This design was run with a modified .lib file in place of the original IHP SG13G2 PDK's. Gate delays, capacitances and power were changed (see the excerpt below), so these are not the results of the original IHP SG13G2. The PDK's .lef, .gds and wire RC files are unchanged.

$ cat src/rtl/rr_arb4_stage.sv
// Four-channel round-robin arbiter feeding a registered valid/ready output stage.
// The combinational select drives the downstream mux4 tree; the chosen word is
// captured in the output register on the accept edge.
module rr_arb4_stage #(
  parameter int unsigned WIDTH = 8
) (
  input  logic             clk,
  input  logic             rst,
  input  logic [3:0]       in_valid,
  output logic [3:0]       in_ready,
  input  logic [WIDTH-1:0] a,
  input  logic [WIDTH-1:0] b,
  input  logic [WIDTH-1:0] c,
  input  logic [WIDTH-1:0] d,
  output logic [1:0]       sel,
  output logic             out_valid,
  input  logic             out_ready,
  output logic [WIDTH-1:0] out_data,
  output logic [1:0]       out_src
);

  logic [1:0]       ptr;
  logic [1:0]       winner;
  logic [1:0]       idx;
  logic             any_valid;
  logic             load_en;
  logic             accept;
  logic [WIDTH-1:0] mux_word;

  // Rotating-priority scan: first requesting channel at or after ptr wins
  always_comb begin
    winner    = '0;
    any_valid = 1'b0;
    idx       = '0;
    for (int unsigned k = 0; k < 4; k++) begin
      idx = ptr + 2'(k);
      if (!any_valid && in_valid[idx]) begin
        winner    = idx;
        any_valid = 1'b1;
      end
    end
  end

  // Register may take a new word when empty or draining this cycle
  assign load_en = !out_valid || out_ready;
  assign accept  = load_en && any_valid && !rst;

  // With no requester the select parks on the current priority pointer
  assign sel = any_valid ? winner : ptr;

  // One-hot grant to the winner only when a load can happen
  always_comb begin
    in_ready = '0;
    if (accept) begin
      in_ready[winner] = 1'b1;
    end
  end

  // mux4 tree: sel[0] picks within a pair, sel[1] picks the pair
  always_comb begin
    mux_word = '0;
    case (sel)
      2'd0:    mux_word = a;
      2'd1:    mux_word = b;
      2'd2:    mux_word = c;
      default: mux_word = d;
    endcase
  end

  // Output register, source tag and priority pointer update
  always_ff @(posedge clk or posedge rst) begin
    if (rst) begin
      out_valid <= 1'b0;
      out_data  <= '0;
      out_src   <= '0;
      ptr       <= '0;
    end else if (accept) begin
      out_valid <= 1'b1;
      out_data  <= mux_word;
      out_src   <= winner;
      ptr       <= winner + 2'd1;
    end else if (out_ready) begin
      out_valid <= 1'b0;
    end
  end

endmodule

$ cat config.mk
export PLATFORM = ihp-sg13g2
export DESIGN_NAME = rr_arb4_stage
export DESIGN_NICKNAME = d
export VERILOG_FILES = /design/src/rtl/rr_arb4_stage.sv
export SDC_FILE = /design/constraint.sdc
export NUM_CORES = 1
export LEC_CHECK = 0
export ABC_CLOCK_PERIOD_IN_PS = 2270
export BUFFER_PORTS_ARGS = -buffer_cell sg13g2_buf_4
export CAP_MARGIN = 20
export CORE_AREA = 20 20 83 86
export CTS_CLUSTER_DIAMETER = 40
export DETAILED_ROUTE_END_ITERATION = 6
export DIE_AREA = 0 0 103 106
export LIB_FILES = /design/modified/sg13g2_stdcell_typ_1p20V_25C.lib
export PLACE_DENSITY_LB_ADDON = 0.3
export RECOVER_POWER = 25
export SLEW_MARGIN = 10
export SYNTH_ARGS = -nofsm -noshare
export SYNTH_HDL_FRONTEND = slang
export SYNTH_SLANG_ARGS = --single-unit
$ cat constraint.sdc
create_clock -name clk -period 2.27 [get_ports clk]
set_input_delay 0.3405 -clock clk [delete_from_list [all_inputs] [get_ports clk]]
set_output_delay 0.3405 -clock clk [all_outputs]
set_load 0.05 [all_outputs]
$ cat ihp-sg13g2_excerpts/config.mk
# Some lines of ihp-sg13g2/config.mk
# The design's config.mk overrides what is set with ?=.
export DONT_USE_CELLS += \
sg13g2_lgcp_1 \
sg13g2_sighold \
sg13g2_slgcp_1 \
sg13g2_dfrbp_2
export CORE_MARGIN ?= 17.5
export PLACE_DENSITY ?= 0.65
export MIN_ROUTING_LAYER    ?= Metal2
export MAX_ROUTING_LAYER    ?= Metal5
$ cat ihp-sg13g2_excerpts/tech.lef
# Some lines of ihp-sg13g2/lef/sg13g2_tech.lef
LAYER Metal2
  TYPE ROUTING ;
  DIRECTION VERTICAL ;
  PITCH 0.48 ;
  WIDTH 0.20 ;
END Metal2
LAYER Metal3
  TYPE ROUTING ;
  DIRECTION HORIZONTAL ;
  PITCH 0.42 ;
  WIDTH 0.20 ;
END Metal3
LAYER Metal4
  TYPE ROUTING ;
  DIRECTION VERTICAL ;
  PITCH 0.48 ;
  WIDTH 0.20 ;
END Metal4
LAYER Metal5
  TYPE ROUTING ;
  DIRECTION HORIZONTAL ;
  PITCH 0.42 ;
  WIDTH 0.20 ;
END Metal5
# Some lines of ihp-sg13g2/lef/sg13g2_stdcell.lef
SITE CoreSite
  CLASS CORE ;
  SIZE 0.48 BY 3.78 ;
END CoreSite
$ cat ihp-sg13g2_excerpts/setRC.tcl
# Some lines of ihp-sg13g2/setRC.tcl
# Resistance in kohm and capacitance in pF, per um of wire. Final timing uses extracted values instead.
set_layer_rc -layer Metal2 -resistance 2.53519E-03 -capacitance 1.69121E-04
set_layer_rc -layer Metal3 -resistance 1.54329E-03 -capacitance 1.82832E-04
set_layer_rc -layer Metal4 -resistance 6.31424E-04 -capacitance 1.66454E-04
set_layer_rc -layer Metal5 -resistance 6.84051E-04 -capacitance 8.57431E-05
set_wire_rc -signal -resistance 2.07259E-03 -capacitance 1.73072E-04
set_wire_rc -clock -resistance 2.48603E-03 -capacitance 1.44812E-04
$ cat ihp-sg13g2_excerpts/modified/cells.lib
/* modified .lib: these are not the original PDK's values */
/* An excerpt, not the whole library; the values are the modified ones that the flow read. It holds,
   for a selection of cell families, the type with the most instances after synthesis of the first
   run. Some cells of the worst setup path after synthesis of the first run are included. Some of
   that path's arcs have their delay table, with only the index points near the path's slews and
   loads. Where several tables fit an arc's edges, the slowest sets its delay; tables that set no
   delay on this path are left out. Further tables are examples, with their first few index points
   only. Other cells, attributes and tables are omitted. */
/* /design/modified/sg13g2_stdcell_typ_1p20V_25C.lib (modified) */
library (sg13g2_stdcell_typ_1p20V_25C) {
  delay_model : table_lookup;
  capacitive_load_unit (1,pf);
  leakage_power_unit : "1pW";
  time_unit : "1ns";
  voltage_unit : "1V";
  nom_voltage : 1.2;
  power_lut_template (POWER_7x7ds1) {
    variable_1 : input_transition_time;
    variable_2 : total_output_net_capacitance;
  }
  lu_table_template (TIMING_DELAY_7x7ds1) {
    variable_1 : input_net_transition;
    variable_2 : total_output_net_capacitance;
  }
  power_lut_template (passive_POWER_7x1ds1) {
    variable_1 : input_transition_time;
  }
  cell (sg13g2_a21oi_1) {
    area : 9.072;
    cell_leakage_power : 88.1473;
    pin (Y) {
      direction : "output";
      function : "!((A1*A2)+B1)";
      max_capacitance : 0.3;
    }
    pin (A1) {
      direction : "input";
      capacitance : 0.00418935;
    }
    pin (A2) {
      direction : "input";
      capacitance : 0.00423879;
    }
    pin (B1) {
      direction : "input";
      capacitance : 0.00400082;
    }
  }
  cell (sg13g2_a221oi_1) {
    area : 14.5152;
    pin (Y) {
      direction : "output";
      function : "!((A1*A2)+(B1*B2)+C1)";
      max_capacitance : 0.3;
      timing () {
        related_pin : "A2";
        timing_sense : negative_unate;
        timing_type : combinational;
        when : "(A1 * B1 * !B2 * !C1)";
        cell_rise (TIMING_DELAY_7x7ds1) {
          index_1 ("0.0186, 0.0966");
          index_2 ("0.0234, 0.039, 0.0648");
          values ( \
            "0.245075, 0.350742, 0.525251", \
            "0.269348, 0.375175, 0.550101" \
          );
        }
      }
    }
    pin (A1) {
      direction : "input";
      capacitance : 0.0041235;
    }
    pin (A2) {
      direction : "input";
      capacitance : 0.00417343;
    }
    pin (B1) {
      direction : "input";
      capacitance : 0.0040651;
    }
    pin (B2) {
      direction : "input";
      capacitance : 0.00419862;
    }
    pin (C1) {
      direction : "input";
      capacitance : 0.0039697;
    }
  }
  cell (sg13g2_and2_1) {
    area : 9.072;
    cell_leakage_power : 86.6943;
    pin (X) {
      direction : "output";
      function : "(A*B)";
      max_capacitance : 0.3;
      timing () {
        related_pin : "A";
        timing_sense : positive_unate;
        timing_type : combinational;
        cell_rise (TIMING_DELAY_7x7ds1) {
          index_1 ("0.0186, 0.0966, 0.174");
          index_2 ("0.001, 0.0234");
          values ( \
            "0.0344747, 0.0702426", \
            "0.0512133, 0.0874874", \
            "0.0621977, 0.0989014" \
          );
        }
      }
    }
    pin (A) {
      direction : "input";
      capacitance : 0.00368671;
    }
    pin (B) {
      direction : "input";
      capacitance : 0.00367737;
    }
  }
  cell (sg13g2_buf_8) {
    area : 23.5872;
    cell_leakage_power : 471.029;
    pin (X) {
      direction : "output";
      function : "A";
      max_capacitance : 2.4;
      timing () {
        related_pin : "A";
        timing_sense : positive_unate;
        timing_type : combinational;
        cell_rise (TIMING_DELAY_7x7ds1) {
          index_1 ("0.3294, 0.6408");
          index_2 ("0.001, 0.1872");
          values ( \
            "0.113845, 0.173372", \
            "0.150134, 0.216733" \
          );
        }
        cell_fall (TIMING_DELAY_7x7ds1) {
          index_1 ("0.0186, 0.0966");
          index_2 ("0.001, 0.1872");
          values ( \
            "0.0466502, 0.0951522", \
            "0.0741465, 0.123544" \
          );
        }
      }
      internal_power () {
        related_pin : "A";
        rise_power (POWER_7x7ds1) {
          index_1 ("0.0186, 0.0966, 0.174");
          index_2 ("0.001, 0.1872, 0.312");
          values ( \
            "0.0269414, 0.0300226, 0.0301785", \
            "0.0264107, 0.0285428, 0.02928", \
            "0.0267423, 0.0280965, 0.0282649" \
          );
        }
      }
    }
    pin (A) {
      direction : "input";
      capacitance : 0.00890841;
    }
  }
  cell (sg13g2_dfrbpq_1) {
    area : 48.9888;
    cell_leakage_power : 331.835;
    pin (Q) {
      direction : "output";
      function : "IQ";
      max_capacitance : 0.3;
      timing () {
        related_pin : "CLK";
        timing_sense : non_unate;
        timing_type : rising_edge;
        cell_rise (TIMING_DELAY_7x7ds1) {
          index_1 ("0.0186, 0.0966");
          index_2 ("0.001, 0.0234, 0.039");
          values ( \
            "0.12505, 0.177245, 0.211898", \
            "0.155106, 0.207762, 0.242507" \
          );
        }
      }
    }
    pin (CLK) {
      direction : "input";
      capacitance : 0.00379446;
      internal_power () {
        rise_power (passive_POWER_7x1ds1) {
          index_1 ("0.0186, 0.0966");
          values ( \
            "0.0113782, 0.0109803" \
          );
        }
      }
    }
    pin (D) {
      direction : "input";
      capacitance : 0.00194488;
    }
    pin (RESET_B) {
      direction : "input";
      capacitance : 0.00696872;
    }
    ff (IQ,IQN) {
      clear : "RESET_B'";
      clocked_on : "CLK";
      next_state : "D";
    }
  }
  cell (sg13g2_inv_1) {
    area : 5.4432;
    cell_leakage_power : 25.2013;
    pin (Y) {
      direction : "output";
      function : "!(A)";
      max_capacitance : 0.3;
      timing () {
        related_pin : "A";
        timing_sense : negative_unate;
        timing_type : combinational;
        cell_rise (TIMING_DELAY_7x7ds1) {
          index_1 ("0.0186, 0.0966");
          index_2 ("0.001, 0.0234");
          values ( \
            "0.0111049, 0.0458443", \
            "0.02151, 0.0687847" \
          );
        }
      }
    }
    pin (A) {
      direction : "input";
      capacitance : 0.0041578;
    }
  }
  cell (sg13g2_mux2_1) {
    area : 18.144;
    cell_leakage_power : 199.535;
    pin (X) {
      direction : "output";
      function : "(!S*A0)+(S*A1)";
      max_capacitance : 0.3;
      timing () {
        related_pin : "A0";
        timing_sense : positive_unate;
        timing_type : combinational;
        cell_rise (TIMING_DELAY_7x7ds1) {
          index_1 ("0.0186, 0.0966, 0.174");
          index_2 ("0.001, 0.0234");
          values ( \
            "0.0653205, 0.123709", \
            "0.0946831, 0.153347", \
            "0.114664, 0.174066" \
          );
        }
      }
      internal_power () {
        related_pin : "S";
        rise_power (POWER_7x7ds1) {
          index_1 ("0.0186, 0.0966");
          index_2 ("0.001, 0.0234");
          values ( \
            "0.008986, 0.0093628", \
            "0.00889558, 0.00925326" \
          );
        }
      }
    }
    pin (A0) {
      direction : "input";
      capacitance : 0.00289177;
    }
    pin (A1) {
      direction : "input";
      capacitance : 0.00299999;
    }
    pin (S) {
      direction : "input";
      capacitance : 0.00525232;
    }
  }
  cell (sg13g2_nand2_1) {
    area : 7.2576;
    pin (Y) {
      direction : "output";
      function : "!(A*B)";
      max_capacitance : 0.3;
      timing () {
        related_pin : "B";
        timing_sense : negative_unate;
        timing_type : combinational;
        cell_fall (TIMING_DELAY_7x7ds1) {
          index_1 ("0.0186, 0.0966");
          index_2 ("0.001, 0.0234, 0.039");
          values ( \
            "0.0319054, 0.116639, 0.174592", \
            "0.0543219, 0.150205, 0.20887" \
          );
        }
      }
    }
    pin (A) {
      direction : "input";
      capacitance : 0.00308795;
    }
    pin (B) {
      direction : "input";
      capacitance : 0.00318659;
    }
  }
  cell (sg13g2_nand2b_1) {
    area : 9.072;
    cell_leakage_power : 88.7464;
    pin (Y) {
      direction : "output";
      function : "!(!A_N*B)";
      max_capacitance : 0.3;
    }
    pin (A_N) {
      direction : "input";
      capacitance : 0.00239913;
    }
    pin (B) {
      direction : "input";
      capacitance : 0.00323715;
    }
  }
  cell (sg13g2_nor2_1) {
    area : 7.2576;
    cell_leakage_power : 67.9973;
    pin (Y) {
      direction : "output";
      function : "!(A+B)";
      max_capacitance : 0.3;
      timing () {
        related_pin : "A";
        timing_sense : negative_unate;
        timing_type : combinational;
        cell_rise (TIMING_DELAY_7x7ds1) {
          index_1 ("0.0186, 0.0966");
          index_2 ("0.0234, 0.039, 0.0648");
          values ( \
            "0.14525, 0.220665, 0.345138", \
            "0.171394, 0.247062, 0.372039" \
          );
        }
      }
    }
    pin (A) {
      direction : "input";
      capacitance : 0.00370963;
    }
    pin (B) {
      direction : "input";
      capacitance : 0.00356125;
    }
  }
  cell (sg13g2_o21ai_1) {
    area : 9.072;
    cell_leakage_power : 84.8488;
    pin (Y) {
      direction : "output";
      function : "!((A1+A2)*B1)";
      max_capacitance : 0.3;
      timing () {
        related_pin : "A1";
        timing_sense : negative_unate;
        timing_type : combinational;
        cell_rise (TIMING_DELAY_7x7ds1) {
          index_1 ("0.0186, 0.0966");
          index_2 ("0.001, 0.0234");
          values ( \
            "0.0334207, 0.111813", \
            "0.0476741, 0.128016" \
          );
        }
      }
    }
    pin (A1) {
      direction : "input";
      capacitance : 0.00387728;
    }
    pin (A2) {
      direction : "input";
      capacitance : 0.00384169;
    }
    pin (B1) {
      direction : "input";
      capacitance : 0.00369107;
    }
  }
  cell (sg13g2_or2_1) {
    area : 9.072;
    cell_leakage_power : 87.3202;
    pin (X) {
      direction : "output";
      function : "(A+B)";
      max_capacitance : 0.3;
      timing () {
        related_pin : "A";
        timing_sense : positive_unate;
        timing_type : combinational;
        cell_fall (TIMING_DELAY_7x7ds1) {
          index_1 ("0.0186, 0.0966");
          index_2 ("0.001, 0.0234, 0.039");
          values ( \
            "0.0658371, 0.111737, 0.137317", \
            "0.0866825, 0.133166, 0.158769" \
          );
        }
      }
    }
    pin (A) {
      direction : "input";
      capacitance : 0.00266625;
    }
    pin (B) {
      direction : "input";
      capacitance : 0.00248089;
    }
  }
}
(results with the modified .lib)
# Use of the excerpt's cells after synthesis of the first run
# synth_cells_by_type
cell_type,count,area_um2
dfrbpq_1,13,636.9
mux2_1,10,181.4
nor2_1,9,65.3
a21oi_1,6,54.4
nand2b_1,6,54.4
buf_8,4,94.3
o21ai_1,4,36.3
inv_1,4,21.8
or2_1,2,18.1
nand2_1,2,14.5
a221oi_1,1,14.5
and2_1,1,9.1
types not in the excerpt (12),20,431.8
total,82,1632.9

# Worst setup path after synthesis of the first run, arc by arc
# OpenSTA, ideal clock, no wires.
# synth_path_start
kind,input -> output
input_arrival_ns,0.3405
# synth_arcs
cell_type,arc,edges,input_slew_ns,load_pF,cell_delay_ns
buf_8,A->X,fall->fall,0.0000,0.0271,0.0469
nor2b_1,B_N->Y,fall->fall,0.0186,0.0027,0.0529
or2_1,A->X,fall->fall,0.0192,0.0041,0.0724
a221oi_1,A2->Y,fall->rise,0.0222,0.0295,0.2876
buf_8,A->X,rise->rise,0.3311,0.1016,0.1462
nand2_1,B->Y,rise->fall,0.0537,0.0111,0.0824
nor2_1,A->Y,fall->rise,0.0750,0.0500,0.2930
# synth_path_end
arrival_time_ns,1.3218
t_required_ns,1.9295
slack_ns,0.6077

(results with the modified .lib)
==> out/results.tsv, run 1 <==
metric	value	unit
RSZ-0062 raised after global routing	false	
Slew headroom	0.908	
WS Path Type	in -> out	
vias	808	
Clock Tree Root	buf_2	
Initial Utilization	0.433	
Tightest Pin Transition	0.231	ns
drt total wl	4100	µm
clock latency on the worst-skew pair	0.13	ns
max-slew violations	0	
Total Neg Setup Slack	0	ns
Global Route Usage Sum	0.0521	
I/O Buffers	55	
CORE AREA	3770	µm²
RR Startpoint	ptr[0]	
DP HPWL	3660	µm
max-fanout violation count	0	
WHS Path Cells	2	
Fin Clk Skew	0.00292	ns
most frequent cells in the layout	buf_4, dfrbpq_1, mux2_1, buf_1, nor2_1	
leakage power	58.1	nW
most common cell after layout, fill and taps aside	buf_4	
Arr. time, crit path	1.32	ns
endpoint class of the critical path	primary output	
WP data required	1.93	ns
Mapped Cells	82	
Placer Congestion	0.542	
Hold WS	0.223	ns
layout cell share with drive strength beyond 1	0.408	
Top-Level Pins	56	
n_taps	0	
setup bufs post-CTS	0	
peak fanout along the critical path	8	
number of global-route vias before repair	841	
fin nets	182	
Die H	106	µm
vias per inst	5.69	
Antenna diodes	0	
sequential-to-total area share from yosys stat	0.390	
DR pass1 iterations	4	
Final setup viols	0	
CTS tree	built	
mapped cell area	1630	µm²
syn_area_per_cell	19.9	µm²
clock transition at the registers of the reported paths	0.06	ns
Hold Fails Final Rpt	0	
maximum vdd drop	5.76	mV
Fmax	0.603	GHz
fin crit period	1.66	ns
crit path launch type	primary input	
min-delay src	out_src[0]	
die area	10900	µm²
status	completed	
Clock H-tree levels	1	
Setup WS pre-CTS	0.682	ns
reg2reg path depth	7	
initial drt markers	16	
hold-fix buffer count after cts	0	
Pwr per Cell Area	489	nW/µm²
Hold/Removal Path Class	reg -> reg	
DR WL/cell	28.9	µm
post-CTS sizing	0	
Tot Pwr	1.17	mW
Max-Cap Viols	0	
DRC viols	0	
die span in x	103	µm
Overflow after GRT	0	
Period Utilization, post-route	0.731	
yosys warns	1	
Setup crit start	in_valid[3]	
Layout area overhead	46.9	%
Cell variety after synth	24	
ANT nets after route	0	
initial antenna violation count	0	
Final WS setup	0.611	ns
syn nets	121	
Cell Rows	16	
final core utilization	0.636	
TritonCTS Buffers	3	
first-pass GRT wire length	6050	µm
Bufs on Longest Clock Path	2	
Clock Sink Count	13	
flops & latches, synth	13	
largest net degree at the start of global routing	9	
-- where the power goes --
group,internal [mW],switching (mW)
clock,0.0311,0.0553
combinational,0.258,0.335
sequential,0.452,0.0411
-- registers in the layout (all words and copies together), names as in the netlist --
register   cells
out_src        2
out_valid      1
ptr            2
out_data       8
-- final cells by class --
| cell class | instances | area, µm² |
|---|---|---|
| Fill cell | 177 | 1380 |
| Sequential cell | 13 | 637 |
| Clock buffer | 4 | 41.7 |
| Multi-Input combinational cell | 58 | 856 |
| Timing Repair Buffer | 63 | 842 |
| Inverter | 4 | 21.8 |
-- Yosys cell counts --
cell type / instances / area [µm²]
buf_2: 1 / 9.07
nand3b_1: 1 / 12.7
inv_1: 4 / 21.8
nand2b_1: 6 / 54.4
buf_1: 2 / 14.5
nand2_1: 2 / 14.5
a21oi_1: 6 / 54.4
mux2_1: 10 / 181
buf_8: 4 / 94.3
a22oi_1: 1 / 10.8
o21ai_1: 4 / 36.3
nor2_1: 9 / 65.3
and2_1: 1 / 9.07
nand4_1: 1 / 10.9
a21o_1: 1 / 12.7
dfrbpq_1: 13 / 637
mux4_1: 8 / 305
nor2b_1: 1 / 9.07
nor4_1: 1 / 10.9
or2_2: 1 / 10.9
nor2b_2: 1 / 12.7
or3_1: 1 / 12.7
a221oi_1: 1 / 14.5
or2_1: 2 / 18.1
-- metrics by stage --
step / instances / cell area [µm²]
floorplan: 82 / 1630
global placement: 138 / 2370
detailed placement: 138 / 2370
CTS: 142 / 2410
global route: 142 / 2400
finish: 142 / 2400
-- routing by layer --
layer,wire length (µm),vias to the layer above,GRT usage
Metal1,-,436,-
Metal2,2380,348,0.150
Metal3,1600,24,0.0691
Metal4,115,0,0.00230
Metal5,0,-,0
-- logic make-up after synthesis --
| family | Yosys count | share of synthesized area |
|---|---|---|
| AO/OA/AOI/OAI | 13 | 0.0789 |
| multiplexers | 18 | 0.298 |
| buffers and inverters | 11 | 0.0856 |
| flip-flops | 13 | 0.390 |
| AND/OR/NAND/NOR | 27 | 0.148 |
-- critical path: stages --
cell and delay [ns]:
dlygate4sd2_1 0.13, buf_1 0.11, or2_2 0.08, a21oi_1 0.04
a221oi_1 0.16, buf_1 0.20, buf_1 0.14, buf_4 0.12
-- final timing paths --
check	slack, ns	to
max	0.61	sel[0]
min	0.22	out_src[0]
max reg2reg	1.04	out_data[0]
min reg2reg	0.22	out_src[0]
max in group asynchronous	1.50	out_data[0]
min in group asynchronous	0.43	out_valid
Power figures use the tool's default switching activity.
==> run 2: changes to the inputs <==
Settings changed: ABC_CLOCK_PERIOD_IN_PS 2270 to 1380, CORE_AREA 20 20 83 86 to not set, CORE_MARGIN set to 20, CORE_UTILIZATION set to 42, DIE_AREA 0 0 103 106 to not set.
Clock period 2.27 ns to 1.38 ns, I/O delays scaled along.
(results with the modified .lib)
==> run 2 against run 1 <==
Compared with the run above:
- total power grew 65%
- cell area grew 0.68%
- via count grew 0.50%
- clock skew shrank 0.0014 ns
- die area shrank 4.0%
- critical path type is now reg -> out
- largest power group unchanged
==> out/results.tsv, run 2 (same netlist as run 1, synthesis figures left out) <==
metric	value	unit	change
status	completed		
fin nets	183		+0.55%
leakage power	49.9	nW	-14%
hold-fix buffer count after cts	0		unchanged
max-fanout violation count	0		unchanged
clock power share	0.076		+0.002
vias	812		+0.50%
max-slew violations	0		unchanged
Comb pwr share	0.505		about the same
fin crit period	1.25	ns	
fin cells	143		+0.70%
Hold/Removal Path Class	in -> reg		
Sw Pwr	0.711	mW	+65%
Initial Utilization	0.465		+0.0324
Largest regs	out_data (8), out_src (2), ptr (2)		
crit path launch type	register		
CORE AREA	3510	µm²	-7.0%
clock latency on the worst-skew pair	0.14	ns	about the same
Overflow after GRT	0		unchanged
maximum vdd drop	3.91	mV	-32%
layout cell share with drive strength beyond 1	0.427		+0.0181
setup bufs post-CTS	0		unchanged
sw frac	0.367		-0.00141
vias per inst	5.68		-0.21%
Global Route Usage Sum	0.0546		+0.00250
Layout area overhead	47.9	%	
Hold Fails Final Rpt	0		unchanged
Tightest Pin Transition	0.210	ns	-0.0208 ns
Metal3 WL	1410	µm	-12%
Fin Clk Skew	0.00147	ns	-0.00145 ns
P_int	1.23	mW	+66%
DR pass1 iterations	4		unchanged
Die H	102	µm	-3.4%
Cell Rows	15		-1
FF-to-FF setup slack	0.20	ns	-0.84 ns
WS Path Type	reg -> out		
Metal2 wire length	2580	µm	+8.3%
endpoint class of the critical path	primary output		
CP endpoint	sel[0]		
die area	10500	µm²	-4.0%
post-CTS sizing	0		unchanged
Setup crit start	ptr[0]		
CTS tree	built		
Antenna diodes	0		unchanged
routed wl Metal4	117	µm	+1.7%
ANT nets after route	0		unchanged
DRC viols	0		unchanged
drt total wl	4110	µm	+0.29%
die span in x	102	µm	-0.63%
clock transition at the registers of the reported paths	0.07	ns	about the same
Max-Cap Viols	0		unchanged
largest net degree at the start of global routing	9		unchanged
area occupied by multi-input gates	856	µm²	unchanged
initial antenna violation count	0		unchanged
reg2reg path depth	6		-1
initial drt markers	28		+12
RR Endpoint	out_data[3]		
RSZ-0062 raised after global routing	false		
max reg flops	8		unchanged
Post-Place Cells	139		+0.72%
Clock Tree Root	buf_2		
DR WL/cell	28.7	µm	-0.41%
Placer Congestion	0.548		+1.0%
FILL cells	163		-7.9%
Hold WS	0.182	ns	-0.0406 ns
number of global-route vias before repair	835		-0.71%
Arr. time, crit path	1.05	ns	-0.27 ns
Bufs on Longest Clock Path	2		unchanged
Biggest register	out_data		
Clock H-tree levels	1		unchanged
RR Startpoint	ptr[0]		
WP data required	1.17	ns	-0.76 ns
most common cell after layout, fill and taps aside	buf_4		
TritonCTS Buffers	3		unchanged
Clock Sink Count	13		unchanged
sequential share of power	0.419		about the same
most frequent cells in the layout	buf_4, dfrbpq_1, mux2_1		
Fmax	0.797	GHz	
Slew headroom	0.916		+0.00828
Period Utilization, post-route	0.909		
Top-Level Pins	56		unchanged
Tot Pwr	1.94	mW	+65%
I/O Buffers	55		unchanged
n_taps	0		unchanged
peak fanout along the critical path	8		unchanged
DP HPWL	3650	µm	-0.20%
first-pass GRT wire length	6240	µm	+3.1%
Pwr per Cell Area	803	nW/µm²	+64%
FF+latch area	637	µm²	unchanged
Final setup viols	0		unchanged
## run 2: final cells by class
type | count | area share
Multi-Input combinational cell | 58 | 0.355
Clock buffer | 4 | 0.0173
Inverter | 4 | 0.00902
Sequential cell | 13 | 0.264
Timing Repair Buffer | 64 | 0.355
## run 2: critical path, cell delays in order (launching register included)
cell,delay [ns]
dfrbpq_1,0.22
nor2b_2,0.06
or2_1,0.07
a221oi_1,0.20
buf_1,0.21
buf_4,0.14
## run 2: per-stage QoR
stage                     setup TNS (ns)  worst slack [ns]  instance area [µm²]  utilization
after global placement                 0             0.173                 2380        0.678
after floorplan                  -0.0305           -0.0153                 1630            -
final                                  0             0.125                 2410        0.688
after CTS                              0             0.121                 2420        0.690
after detailed placement               0             0.113                 2380        0.678
after global routing                   0            0.0193                 2410        0.688
## run 2: power by group through the flow
stage / combinational [mW] / sequential (mW) / clock [mW]
final: 0.979 / 0.813 / 0.147
after global routing: 1.03 / 0.830 / 0.159
after CTS: 0.991 / 0.816 / 0.150
after detailed placement: 0.991 / 0.826 / 0
after global placement: 0.972 / 0.824 / 0
after floorplan: 0.509 / 1.04 / 0
## run 2: layer usage
layer   vias up  track usage  share of wire
Metal1      437            -              -
Metal2      359        0.163           0.63
Metal3       16       0.0684           0.34
Metal4        0            0          0.028
Metal5        -            0              0
## run 2: worst min-delay path by stage
stage | startpoint | to | slack (ns) | cells past startpoint
6_report | rst | out_valid | 0.18 | 2
5_1_grt | rst | out_valid | 0.19 | 2
4_1_cts | rst | out_valid | 0.17 | 2
3_5_place_dp | out_src[0] | out_src[0] | 0.22 | 2
3_3_place_gp | out_src[0] | out_src[0] | 0.21 | 2
2_1_floorplan | rst | out_valid | 0.26 | 1
